[config.mk]
export PLATFORM = ihp-sg13g2
export DESIGN_NAME = fifo_rd_streamer_flat
export DESIGN_NICKNAME = d
export VERILOG_FILES = /design/src/rtl/fifo_rd_streamer_if.sv /design/src/rtl/fifo_rd_streamer.sv /design/src/flat_wrapper.sv
export SDC_FILE = /design/constraint.sdc
export NUM_CORES = 1
export LEC_CHECK = 0
export BUFFER_PORTS_ARGS = -buffer_cell sg13g2_buf_4
export CAP_MARGIN = 20
export CORE_UTILIZATION = 40
export CTS_CLUSTER_DIAMETER = 30
export DETAILED_ROUTE_END_ITERATION = 7
export SETUP_SLACK_MARGIN = 0.02
export SYNTH_ARGS = -nofsm -noshare
export SYNTH_HDL_FRONTEND = slang
export SYNTH_SLANG_ARGS = --single-unit
[constraint.sdc]
create_clock -name rd_clk -period 2.91 [get_ports rd_clk]
set_input_delay 0.7275 -clock rd_clk [delete_from_list [all_inputs] [get_ports rd_clk]]
set_output_delay 0.7275 -clock rd_clk [all_outputs]
set_load 0.1 [all_outputs]
[src/rtl/fifo_rd_streamer_if.sv]
// Stream-side bundle for fifo_rd_streamer: FIFO read port, valid/ready output, status.
// master is the streamer itself; slave is whatever sits around it (FIFO + consumer).
interface fifo_rd_streamer_if #(
    parameter int DATA_WIDTH = 8,
    parameter int CNT_WIDTH  = 16
);
    logic                  enable;
    logic                  fifo_empty;
    logic                  fifo_rd_en;
    logic [DATA_WIDTH-1:0] fifo_rd_data;
    logic                  m_valid;
    logic                  m_ready;
    logic [DATA_WIDTH-1:0] m_data;
    logic [CNT_WIDTH-1:0]  words_out;
    logic                  busy;

    modport master (
        input  enable, fifo_empty, fifo_rd_data, m_ready,
        output fifo_rd_en, m_valid, m_data, words_out, busy
    );

    modport slave (
        output enable, fifo_empty, fifo_rd_data, m_ready,
        input  fifo_rd_en, m_valid, m_data, words_out, busy
    );
endinterface

[src/rtl/fifo_rd_streamer.sv]
// Turns a 1-cycle-latency FIFO read port into a valid/ready stream through a 3-entry buffer.
// Reads are only issued when the buffer can absorb every word already requested.
module fifo_rd_streamer #(
    parameter int DATA_WIDTH = 8,
    parameter int CNT_WIDTH  = 16
) (
    input  logic               rd_clk,
    input  logic               rst,
    fifo_rd_streamer_if.master bus
);
    localparam logic [CNT_WIDTH-1:0] CNT_ONE = {{(CNT_WIDTH-1){1'b0}}, 1'b1};

    logic [DATA_WIDTH-1:0] buf_mem [3];
    logic [1:0]            head_reg;
    logic [1:0]            tail_reg;
    logic [1:0]            occ_reg;
    logic [1:0]            occ_next;
    logic                  inflight_reg;
    logic [CNT_WIDTH-1:0]  words_reg;
    logic [2:0]            pending;
    logic                  rd_en;
    logic                  capture;
    logic                  pop;

    function automatic logic [1:0] wrap_inc(input logic [1:0] p);
        return (p == 2'd2) ? 2'd0 : p + 2'd1;
    endfunction

    // Counting the in-flight word guarantees it always lands in a free slot.
    assign pending = {1'b0, occ_reg} + {2'b00, inflight_reg};
    assign rd_en   = !rst && bus.enable && !bus.fifo_empty && (pending < 3'd3);
    assign capture = inflight_reg;
    assign pop     = (occ_reg != 2'd0) && bus.m_ready;

    always_comb begin
        occ_next = occ_reg;
        if (capture && !pop) begin
            occ_next = occ_reg + 2'd1;
        end else if (!capture && pop) begin
            occ_next = occ_reg - 2'd1;
        end
    end

    always_ff @(posedge rd_clk) begin
        if (rst) begin
            head_reg     <= 2'd0;
            tail_reg     <= 2'd0;
            occ_reg      <= 2'd0;
            inflight_reg <= 1'b0;
            words_reg    <= '0;
        end else begin
            inflight_reg <= rd_en;
            occ_reg      <= occ_next;
            if (capture) begin
                tail_reg <= wrap_inc(tail_reg);
            end
            if (pop) begin
                head_reg  <= wrap_inc(head_reg);
                words_reg <= words_reg + CNT_ONE;
            end
        end
    end

    // Storage carries no reset; occupancy alone says which entries are live.
    always_ff @(posedge rd_clk) begin
        if (capture) begin
            buf_mem[tail_reg] <= bus.fifo_rd_data;
        end
    end

    assign bus.fifo_rd_en = rd_en;
    assign bus.m_valid    = (occ_reg != 2'd0);
    assign bus.m_data     = buf_mem[head_reg];
    assign bus.words_out  = words_reg;
    assign bus.busy       = (occ_reg != 2'd0) || inflight_reg;
endmodule

[src/flat_wrapper.sv]
// flat-port wrapper written by rule: the top's interface ports become plain ports
module fifo_rd_streamer_flat 
#(
    parameter int DATA_WIDTH = 8,
    parameter int CNT_WIDTH  = 16
)
  (rd_clk, rst, bus_enable, bus_fifo_empty, bus_fifo_rd_data, bus_m_ready, bus_fifo_rd_en, bus_m_valid, bus_m_data, bus_words_out, bus_busy);
  fifo_rd_streamer_if #(.DATA_WIDTH(DATA_WIDTH), .CNT_WIDTH(CNT_WIDTH)) bus_i ();
  input  logic rd_clk;
  input  logic rst;
  input wire logic [$bits(bus_i.enable)-1:0] bus_enable;
  input wire logic [$bits(bus_i.fifo_empty)-1:0] bus_fifo_empty;
  input wire logic [$bits(bus_i.fifo_rd_data)-1:0] bus_fifo_rd_data;
  input wire logic [$bits(bus_i.m_ready)-1:0] bus_m_ready;
  output wire logic [$bits(bus_i.fifo_rd_en)-1:0] bus_fifo_rd_en;
  output wire logic [$bits(bus_i.m_valid)-1:0] bus_m_valid;
  output wire logic [$bits(bus_i.m_data)-1:0] bus_m_data;
  output wire logic [$bits(bus_i.words_out)-1:0] bus_words_out;
  output wire logic [$bits(bus_i.busy)-1:0] bus_busy;
  assign bus_i.enable = bus_enable;
  assign bus_i.fifo_empty = bus_fifo_empty;
  assign bus_i.fifo_rd_data = bus_fifo_rd_data;
  assign bus_i.m_ready = bus_m_ready;
  assign bus_fifo_rd_en = bus_i.fifo_rd_en;
  assign bus_m_valid = bus_i.m_valid;
  assign bus_m_data = bus_i.m_data;
  assign bus_words_out = bus_i.words_out;
  assign bus_busy = bus_i.busy;
  fifo_rd_streamer #(.DATA_WIDTH(DATA_WIDTH), .CNT_WIDTH(CNT_WIDTH)) u_core (.rd_clk(rd_clk), .rst(rst), .bus(bus_i));
endmodule
==> results.yml, run 1 <==
critical_path:
  critPathLaunchType: "input port"
  crit_type: "in -> out"
  arrival_ps: 1190
  worst_setup_path_end_kind: "output pin"
  slowest_stage: "buf_4"
  path_common_cell: "buf_4"
  critPathMaxFanout: 5
  crit_required_ps: 2180
  path_cells: "buf_4 -> nor2_1 -> and3_1 -> buf_4"
  ff2ff_path_depth: 4
  slowest_delay_ps: 160
final_layout:
  drive_above_1_share: 0.152
  final_cell_mix: "dfrbpq_1 (49), tiehi (49), buf_4 (48), mux2_1 (24), nor2_1 (21)"
  multi_input_area_sq_um: 1570
  diodes: 0
  nNetsFinal: 324
  top_register: "u_core.buf_mem"
  fin_cells: 316
  seqCellArea_sq_um: 2400
  largest_register_ffs: 24
  n_fill_cell: 561
  syn_to_final_growth_pct: 26.0
power:
  vdd_ir_drop_max_mv: 2.27
  power_mw: 1.55
  cellPowerDensity_nw_per_um2: 299
  leakage_nw: 322
timing:
  clock_skew_ps: 4.72
  period_share: 0.658
  layout_min_cycle_time_ps: 1920
  finalHoldViolations: 0
  setup_ws_ps: 995
  fin_setup_tns_ps: 0
  slew_headroom: 0.785
  fmax_mhz: 522
  rsz0062_at_grt: "no"
  worstMarginPinSlew_ps: 539
  drv_fanout: 0
  maxSlewViolCount: 0
  finalSetupViolations: 0
routing:
  drt_iter0_drc: 125
  metal4_length_um: 87
  post_drt_via_cell_ratio: 5.00
  wl_metal2_mm: 3.43
  postRouteAntennaNets: 0
  vias: 1579
  dr_wl_metal3_mm: 2.76
  routed_wl_mm: 6.27
  wire_per_inst_um: 19.9
  drc: 0
  first_pass_iters: 4
clock_tree:
  clock_latency_ps: 230
  cts.sinks: 49
  numCtsBuffers: 9
  postCtsSetupBuffers: 0
  clk_pin_slew_ps: 50
  cts_tree: "built"
  cts_hold_repair.buffers: 0
  ctsHtreeMaxLevel: 3
  post_cts_resized: 0
  cts-root-buf: "buf_4"
  cts_max_path_buffers: 2
outcome:
  status: "complete, no violations"
floorplan:
  dieArea_sq_um: 18600
  row_count: 26
  tap_cells: 0
  die_x_um: 137
  initial_core_util: 0.416
  die_h_um: 137
  core-area_sq_um: 9910
  num_io_pins: 40
logic_synthesis:
  synth_simple_gate_area_frac: 0.159
  synthesis.area_sq_um: 4120
  synth_mux_area_frac: 0.106
  synthTopCellsByArea: "dfrbpq_1 (58%), mux2_1 (11%), xnor2_1 (5.3%)"
  avgSynthCellArea_sq_um: 19.4
  seq_area_frac_synth: 0.582
  synth_cell_types: 23
  synth_top_cell_by_area: "dfrbpq_1"
  synth_ff_type: "dfrbpq_1"
  synth_top_area_frac: 0.582
  synth_cells: 213
  synth_compound_area_frac: 0.0638
  ys_ff_latch: 49
  yosysWarnings: 1
  synth_comb_area_leader: "simple AND/OR/NAND/NOR gates"
  synthXorXnorAreaFrac: 0.0528
job:
  maxCapViolCount: 0
min_path:
  worstHoldPathCells: 1
  hold_class: "reg -> reg"
global_routing:
  gr-total-overflow: 0
  antenna_found_initial: 0
  grt_start_max_net_pins: 9
  grtUsageTotal: 0.0505
  grt_first_pass_wirelength_mm: 10.2
  grt_pass1_vias: 1671
placed_design:
  place_congestion: 0.495
  dp_cells: 300
  place_ws_ps: 987
  dpl.hpwl_mm: 4.86
  io_buffers: 39
[power breakdown]
part	internal, mW	switching, mW	total (mW)
clock network	0.121	0.149	0.270
logic	0.0975	0.179	0.276
registers	0.984	0.0227	1.01
[metal layers]
layer	GRT usage	share of wire
Metal2	0.131	0.55
Metal3	0.0776	0.44
Metal4	0	0.014
Metal5	0	0
[synthesized netlist by cell type, drive strengths merged, types with 3 or more instances]
library cell and n:
inv 8, mux2 24, nand2 15, nand3 3
nor2 21, a21oi 15, xnor2 15, o21ai 14
nand4 3, nor2b 12, dfrbpq 49, buf 12
nor3 7, nor4 4
[logic make-up (layout without fill, tap and decap cells)]
| kind of cell | count (synthesis) | in the layout |
|---|---|---|
| simple gates | 75 | 75 |
| flops | 49 | 49 |
| compound gates | 29 | 29 |
| mux | 24 | 24 |
| buf+inv | 20 | 75 |
| xor+xnor | 15 | 15 |
| other cells | 1 | 49 |
[worst max-delay path, delay by kind of cell]
kind | cells | cell delay (ps)
buffers and inverters | 2 | 230
AND/OR/NAND/NOR | 2 | 230
[per-stage QoR]
stage	util	hold WS, ps	instance area (sq um)
after detailed placement	0.507	308	5030
after floorplan	-	294	4470
after CTS	0.524	323	5190
after global routing	0.524	331	5190
after global placement	0.507	305	5030
final	0.524	320	5190
[worst paths after layout]
path                                                            from                                     to  slack, ps
worst max-delay path                                             rst                         bus_fifo_rd_en        990
worst min-delay path                  u_core.buf_mem[0][0]$_DFFE_PP_         u_core.buf_mem[0][0]$_DFFE_PP_        320
worst max register to register  u_core.bus.words_out[5]$_SDFFE_PP0P_  u_core.bus.words_out[14]$_SDFFE_PP0P_       1630
worst min register to register        u_core.buf_mem[0][0]$_DFFE_PP_         u_core.buf_mem[0][0]$_DFFE_PP_        320
[final cells by class]
| cell class | count | share of cell area |
|---|---|---|
| multi-input cells | 143 | 0.303 |
| clock buffers | 9 | 0.0251 |
| inverters | 8 | 0.00838 |
| tie cells | 49 | 0.0685 |
| flip-flops and latches | 49 | 0.462 |
| repair buffers | 51 | 0.126 |
| clock inverters | 7 | 0.00733 |
No activity file was read; power rests on OpenSTA's default activity.
==> run 2: changes to the inputs <==
- clock period: 2.91 -> 1.55 ns (I/O delays scaled with it)
==> run 2 against run 1 <==
Critical path depth stayed put. Register-to-register slack worse by 1300 ps. Sequential power is 87% higher. Utilization is 0.092 points higher. Highest routed layer unchanged. Largest power group unchanged. Combinational power is 88% higher. Final area is 0.17% higher. Critical endpoint is now bus_m_data[7].
==> results.yml, run 2 (synthesis results as in run 1) <==
placed_design:
  place_ws_ps: 256
  dp_cells: 301
  place_congestion: 0.486
  dpl.hpwl_mm: 4.87
  io_buffers: 39
routing:
  wire_per_inst_um: 20.2
  drc: 0
  post_drt_via_cell_ratio: 5.04
  first_pass_iters: 4
  drt_iter0_drc: 54
  postRouteAntennaNets: 0
  vias: 1598
  routed_wl_mm: 6.40
timing:
  worstMarginPinSlew_ps: 538
  slew_headroom: 0.786
  fmax_mhz: 718
  finalSetupViolations: 0
  finalHoldViolations: 0
  clock_skew_ps: 5.44
  setup_ws_ps: 157
  maxSlewViolCount: 0
  fin_setup_tns_ps: 0
  rsz0062_at_grt: "no"
  hold-worst-slack_ps: 298
  layout_min_cycle_time_ps: 1390
  drv_fanout: 0
  period_share: 0.898
final_layout:
  top_register: "u_core.buf_mem"
  diodes: 0
  largest_register_ffs: 24
  syn_to_final_growth_pct: 26.2
  post-route-util: 0.525
  fin_cells: 317
  final_cell_mix: "tiehi (49), dfrbpq_1 (48), buf_4 (48), mux2_1 (24), nor2_1 (21)"
  final_common_cell: "tiehi"
  drive_above_1_share: 0.155
  nNetsFinal: 325
clock_tree:
  post_cts_resized: 0
  postCtsSetupBuffers: 0
  clk_pin_slew_ps: 50
  ctsHtreeMaxLevel: 3
  cts-root-buf: "buf_4"
  cts.sinks: 49
  cts_max_path_buffers: 2
  cts_hold_repair.buffers: 0
  cts_tree: "built"
  numCtsBuffers: 9
  clock_latency_ps: 230
power:
  cellPowerDensity_nw_per_um2: 561
  leakage_nw: 320
  vdd_ir_drop_max_mv: 3.45
global_routing:
  grt_pass1_vias: 1707
  antenna_found_initial: 0
  grt_first_pass_wirelength_mm: 10.4
  grtUsageTotal: 0.0504
  gr-total-overflow: 0
  grt_start_max_net_pins: 9
critical_path:
  ff2ff_path_depth: 4
  r2r_slack_ps: 340
  critPathLaunchType: "flop"
  arrival_ps: 1010
  rr_startpoint: "u_core.bus.words_out[4]$_SDFFE_PP0P_"
  worst_setup_path_end_kind: "output pin"
  r2r-end: "u_core.bus.words_out[15]$_SDFFE_PP0P_"
  critPathMaxFanout: 8
  crit_required_ps: 1160
  crit_type: "reg -> out"
job:
  maxCapViolCount: 0
floorplan:
  row_count: 26
  core-area_sq_um: 9910
  dieArea_sq_um: 18600
  tap_cells: 0
  die_h_um: 137
  num_io_pins: 40
  die_x_um: 137
  initial_core_util: 0.416
min_path:
  worstHoldPathCells: 2
  worstHoldStart: "rst"
  hold_class: "in -> reg"
  whs_endpoint: "u_core.bus.words_out[14]$_SDFFE_PP0P_"
outcome:
  status: "complete, no violations"
[run 2: metal layers]
metal,part of all wire,wire length (um),GRT usage,vias up
Metal1,-,-,-,908
Metal2,0.55,3540,0.121,680
Metal3,0.44,2830,0.0846,10
Metal4,0.0044,28,0,0
Metal5,0,0,0,-
[run 2: area by class of cell]
type                       instances  area (sq um)
fill                             560          4700
multi-input combinational        143          1570
sequential                        49          2400
tie                               49           356
clock inverter                     7          38.1
clock buffer                       9           131
inverter                           8          43.5
timing repair buffer              52           660
[run 2: report_power, final]
| group | total (mW) | internal, mW | switching (mW) |
|---|---|---|---|
| Clock | 0.510 | 0.228 | 0.282 |
| Combinational | 0.519 | 0.184 | 0.335 |
| Sequential | 1.89 | 1.85 | 0.0434 |
[run 2: critical path: stages, from the launching register on]
cell and delay [ps]:
dfrbpq_2 220, buf_1 160, a21oi_1 100, o21ai_1 110
buf_4 190
[run 2: worst max-delay path by stage]
stage | end | slack (ps) | depth (start not counted)
after global placement | u_core.bus.words_out[14]$_SDFFE_PP0P_ | 270 | 5
after floorplan | bus_m_data[6] | 40 | 4
after CTS | bus_m_data[7] | 120 | 4
after global routing | bus_m_data[6] | 30 | 5
after detailed placement | u_core.bus.words_out[14]$_SDFFE_PP0P_ | 260 | 5
final | bus_m_data[7] | 160 | 4
[run 2: per-stage QoR]
stage,area (sq um),power (mW)
global placement,5030,2.43
CTS,5200,2.95
detailed placement,5030,2.44
finish,5200,2.92
global route,5200,3.03
floorplan,4490,2.30
==> run 3: changes to the inputs <==
- PLACE_DENSITY: default -> 0.73
==> run 3 against run 2 <==
Flip-flop and latch count is the same. Global-route usage grew 0.19 points. Utilization grew 0.16 points. Final area grew 0.31%. Combinational power grew 2%. Sequential share of layout area shrank 0.14 points. Critical endpoint is now bus_m_data[6].
==> results.yml, run 3 (synthesis results as in run 1) <==
outcome:
  status: "complete, no violations"
final_layout:
  final_common_cell: "tiehi"
  syn_to_final_growth_pct: 26.6
  final_cell_mix: "tiehi (49), dfrbpq_1 (48), buf_4 (47), mux2_1 (24), nor2_1 (21)"
  drive_above_1_share: 0.154
  nNetsFinal: 326
  top_register: "u_core.buf_mem"
  fin_cells: 318
  design_area_sq_um: 5220
  largest_register_ffs: 24
  diodes: 0
  n_fill_cell: 575
timing:
  period_share: 0.907
  maxSlewViolCount: 0
  slew_headroom: 0.798
  finalSetupViolations: 0
  drv_fanout: 0
  layout_min_cycle_time_ps: 1410
  worstMarginPinSlew_ps: 506
  rsz0062_at_grt: "no"
  clock_skew_ps: 2.93
  fmax_mhz: 711
  finalHoldViolations: 0
  fin_setup_tns_ps: 0
critical_path:
  arrival_ps: 1020
  r2r-end: "u_core.bus.words_out[14]$_SDFFE_PP0P_"
  critPathLaunchType: "flop"
  rr_startpoint: "u_core.bus.words_out[6]$_SDFFE_PP0P_"
  worst_setup_path_end_kind: "output pin"
  ff2ff_path_depth: 4
  r2r_slack_ps: 310
  crit_type: "reg -> out"
  critPathMaxFanout: 8
  crit_path_end: "bus_m_data[6]"
  crit_required_ps: 1160
routing:
  wire_per_inst_um: 20.4
  drt_iter0_drc: 89
  drc: 0
  post_drt_via_cell_ratio: 5.08
  vias: 1614
  postRouteAntennaNets: 0
  first_pass_iters: 4
  routed_wl_mm: 6.48
power:
  vdd_ir_drop_max_mv: 2.20
  power_mw: 2.93
  leakage_nw: 315
  cellPowerDensity_nw_per_um2: 562
clock_tree:
  cts_tree: "built"
  post_cts_resized: 0
  cts.sinks: 49
  cts_hold_repair.buffers: 0
  cts_max_path_buffers: 2
  numCtsBuffers: 9
  cts-root-buf: "buf_4"
  clk_pin_slew_ps: 50
  clock_latency_ps: 230
  postCtsSetupBuffers: 0
  ctsHtreeMaxLevel: 3
global_routing:
  gr-total-overflow: 0
  grt_pass1_vias: 1795
  grtUsageTotal: 0.0523
  grt_first_pass_wirelength_mm: 10.8
  antenna_found_initial: 0
  grt_start_max_net_pins: 9
placed_design:
  place_area_sq_um: 5040
  dp_cells: 302
  dpl.hpwl_mm: 5.05
  place_congestion: 0.489
  io_buffers: 39
floorplan:
  core-area_sq_um: 9910
  tap_cells: 0
  num_io_pins: 40
  dieArea_sq_um: 18600
  die_x_um: 137
  initial_core_util: 0.416
  die_h_um: 137
  row_count: 26
job:
  maxCapViolCount: 0
min_path:
  hold_class: "in -> reg"
-- run 3: metrics by stage --
step                      setup slack (ps)  hold slack (ps)  utilization
final                                  144              294        0.527
after floorplan                       36.4              294            -
after global routing                  27.2              267        0.527
after detailed placement               322              309        0.509
after global placement                 327              305        0.509
after CTS                              118              282        0.526
-- run 3: worst max-delay path, cell delays in order, from the launching register on --
cell	delay (ps)
dfrbpq_2	220
buf_1	160
a21oi_1	100
o21ai_1	110
buf_4	190
-- run 3: layer usage --
layer	share of wire	up-vias	wire length, um	global-route usage
Metal5	0	-	0	0
Metal4	0.0045	0	29	0
Metal3	0.44	4	2880	0.0848
Metal2	0.55	697	3570	0.130
Metal1	-	913	-	-
-- run 3: worst min-delay path by stage --
stage	to	depth (start not counted)	from
2_1_floorplan	u_core.tail_reg[1]$_SDFFE_PP0P_	2	u_core.tail_reg[1]$_SDFFE_PP0P_
3_3_place_gp	u_core.bus.words_out[15]$_SDFFE_PP0P_	2	u_core.bus.words_out[15]$_SDFFE_PP0P_
3_5_place_dp	u_core.buf_mem[0][3]$_DFFE_PP_	1	u_core.buf_mem[0][3]$_DFFE_PP_
4_1_cts	u_core.bus.words_out[15]$_SDFFE_PP0P_	2	rst
5_1_grt	u_core.bus.words_out[15]$_SDFFE_PP0P_	2	rst
6_report	u_core.bus.words_out[15]$_SDFFE_PP0P_	2	rst
-- run 3: power breakdown --
group / switching [mW] / internal (mW)
combinational: 0.339 / 0.191
clock: 0.286 / 0.228
sequential: 0.0446 / 1.85
-- run 3: final cells by class --
class	count	area (sq um)	share of cell area
flip-flops and latches	49	2400	0.460
multi-input cells	143	1570	0.301
repair buffers	53	677	0.130
tie cells	49	356	0.0681
clock buffers	9	131	0.0250
inverters	8	43.5	0.00834
clock inverters	7	38.1	0.00730
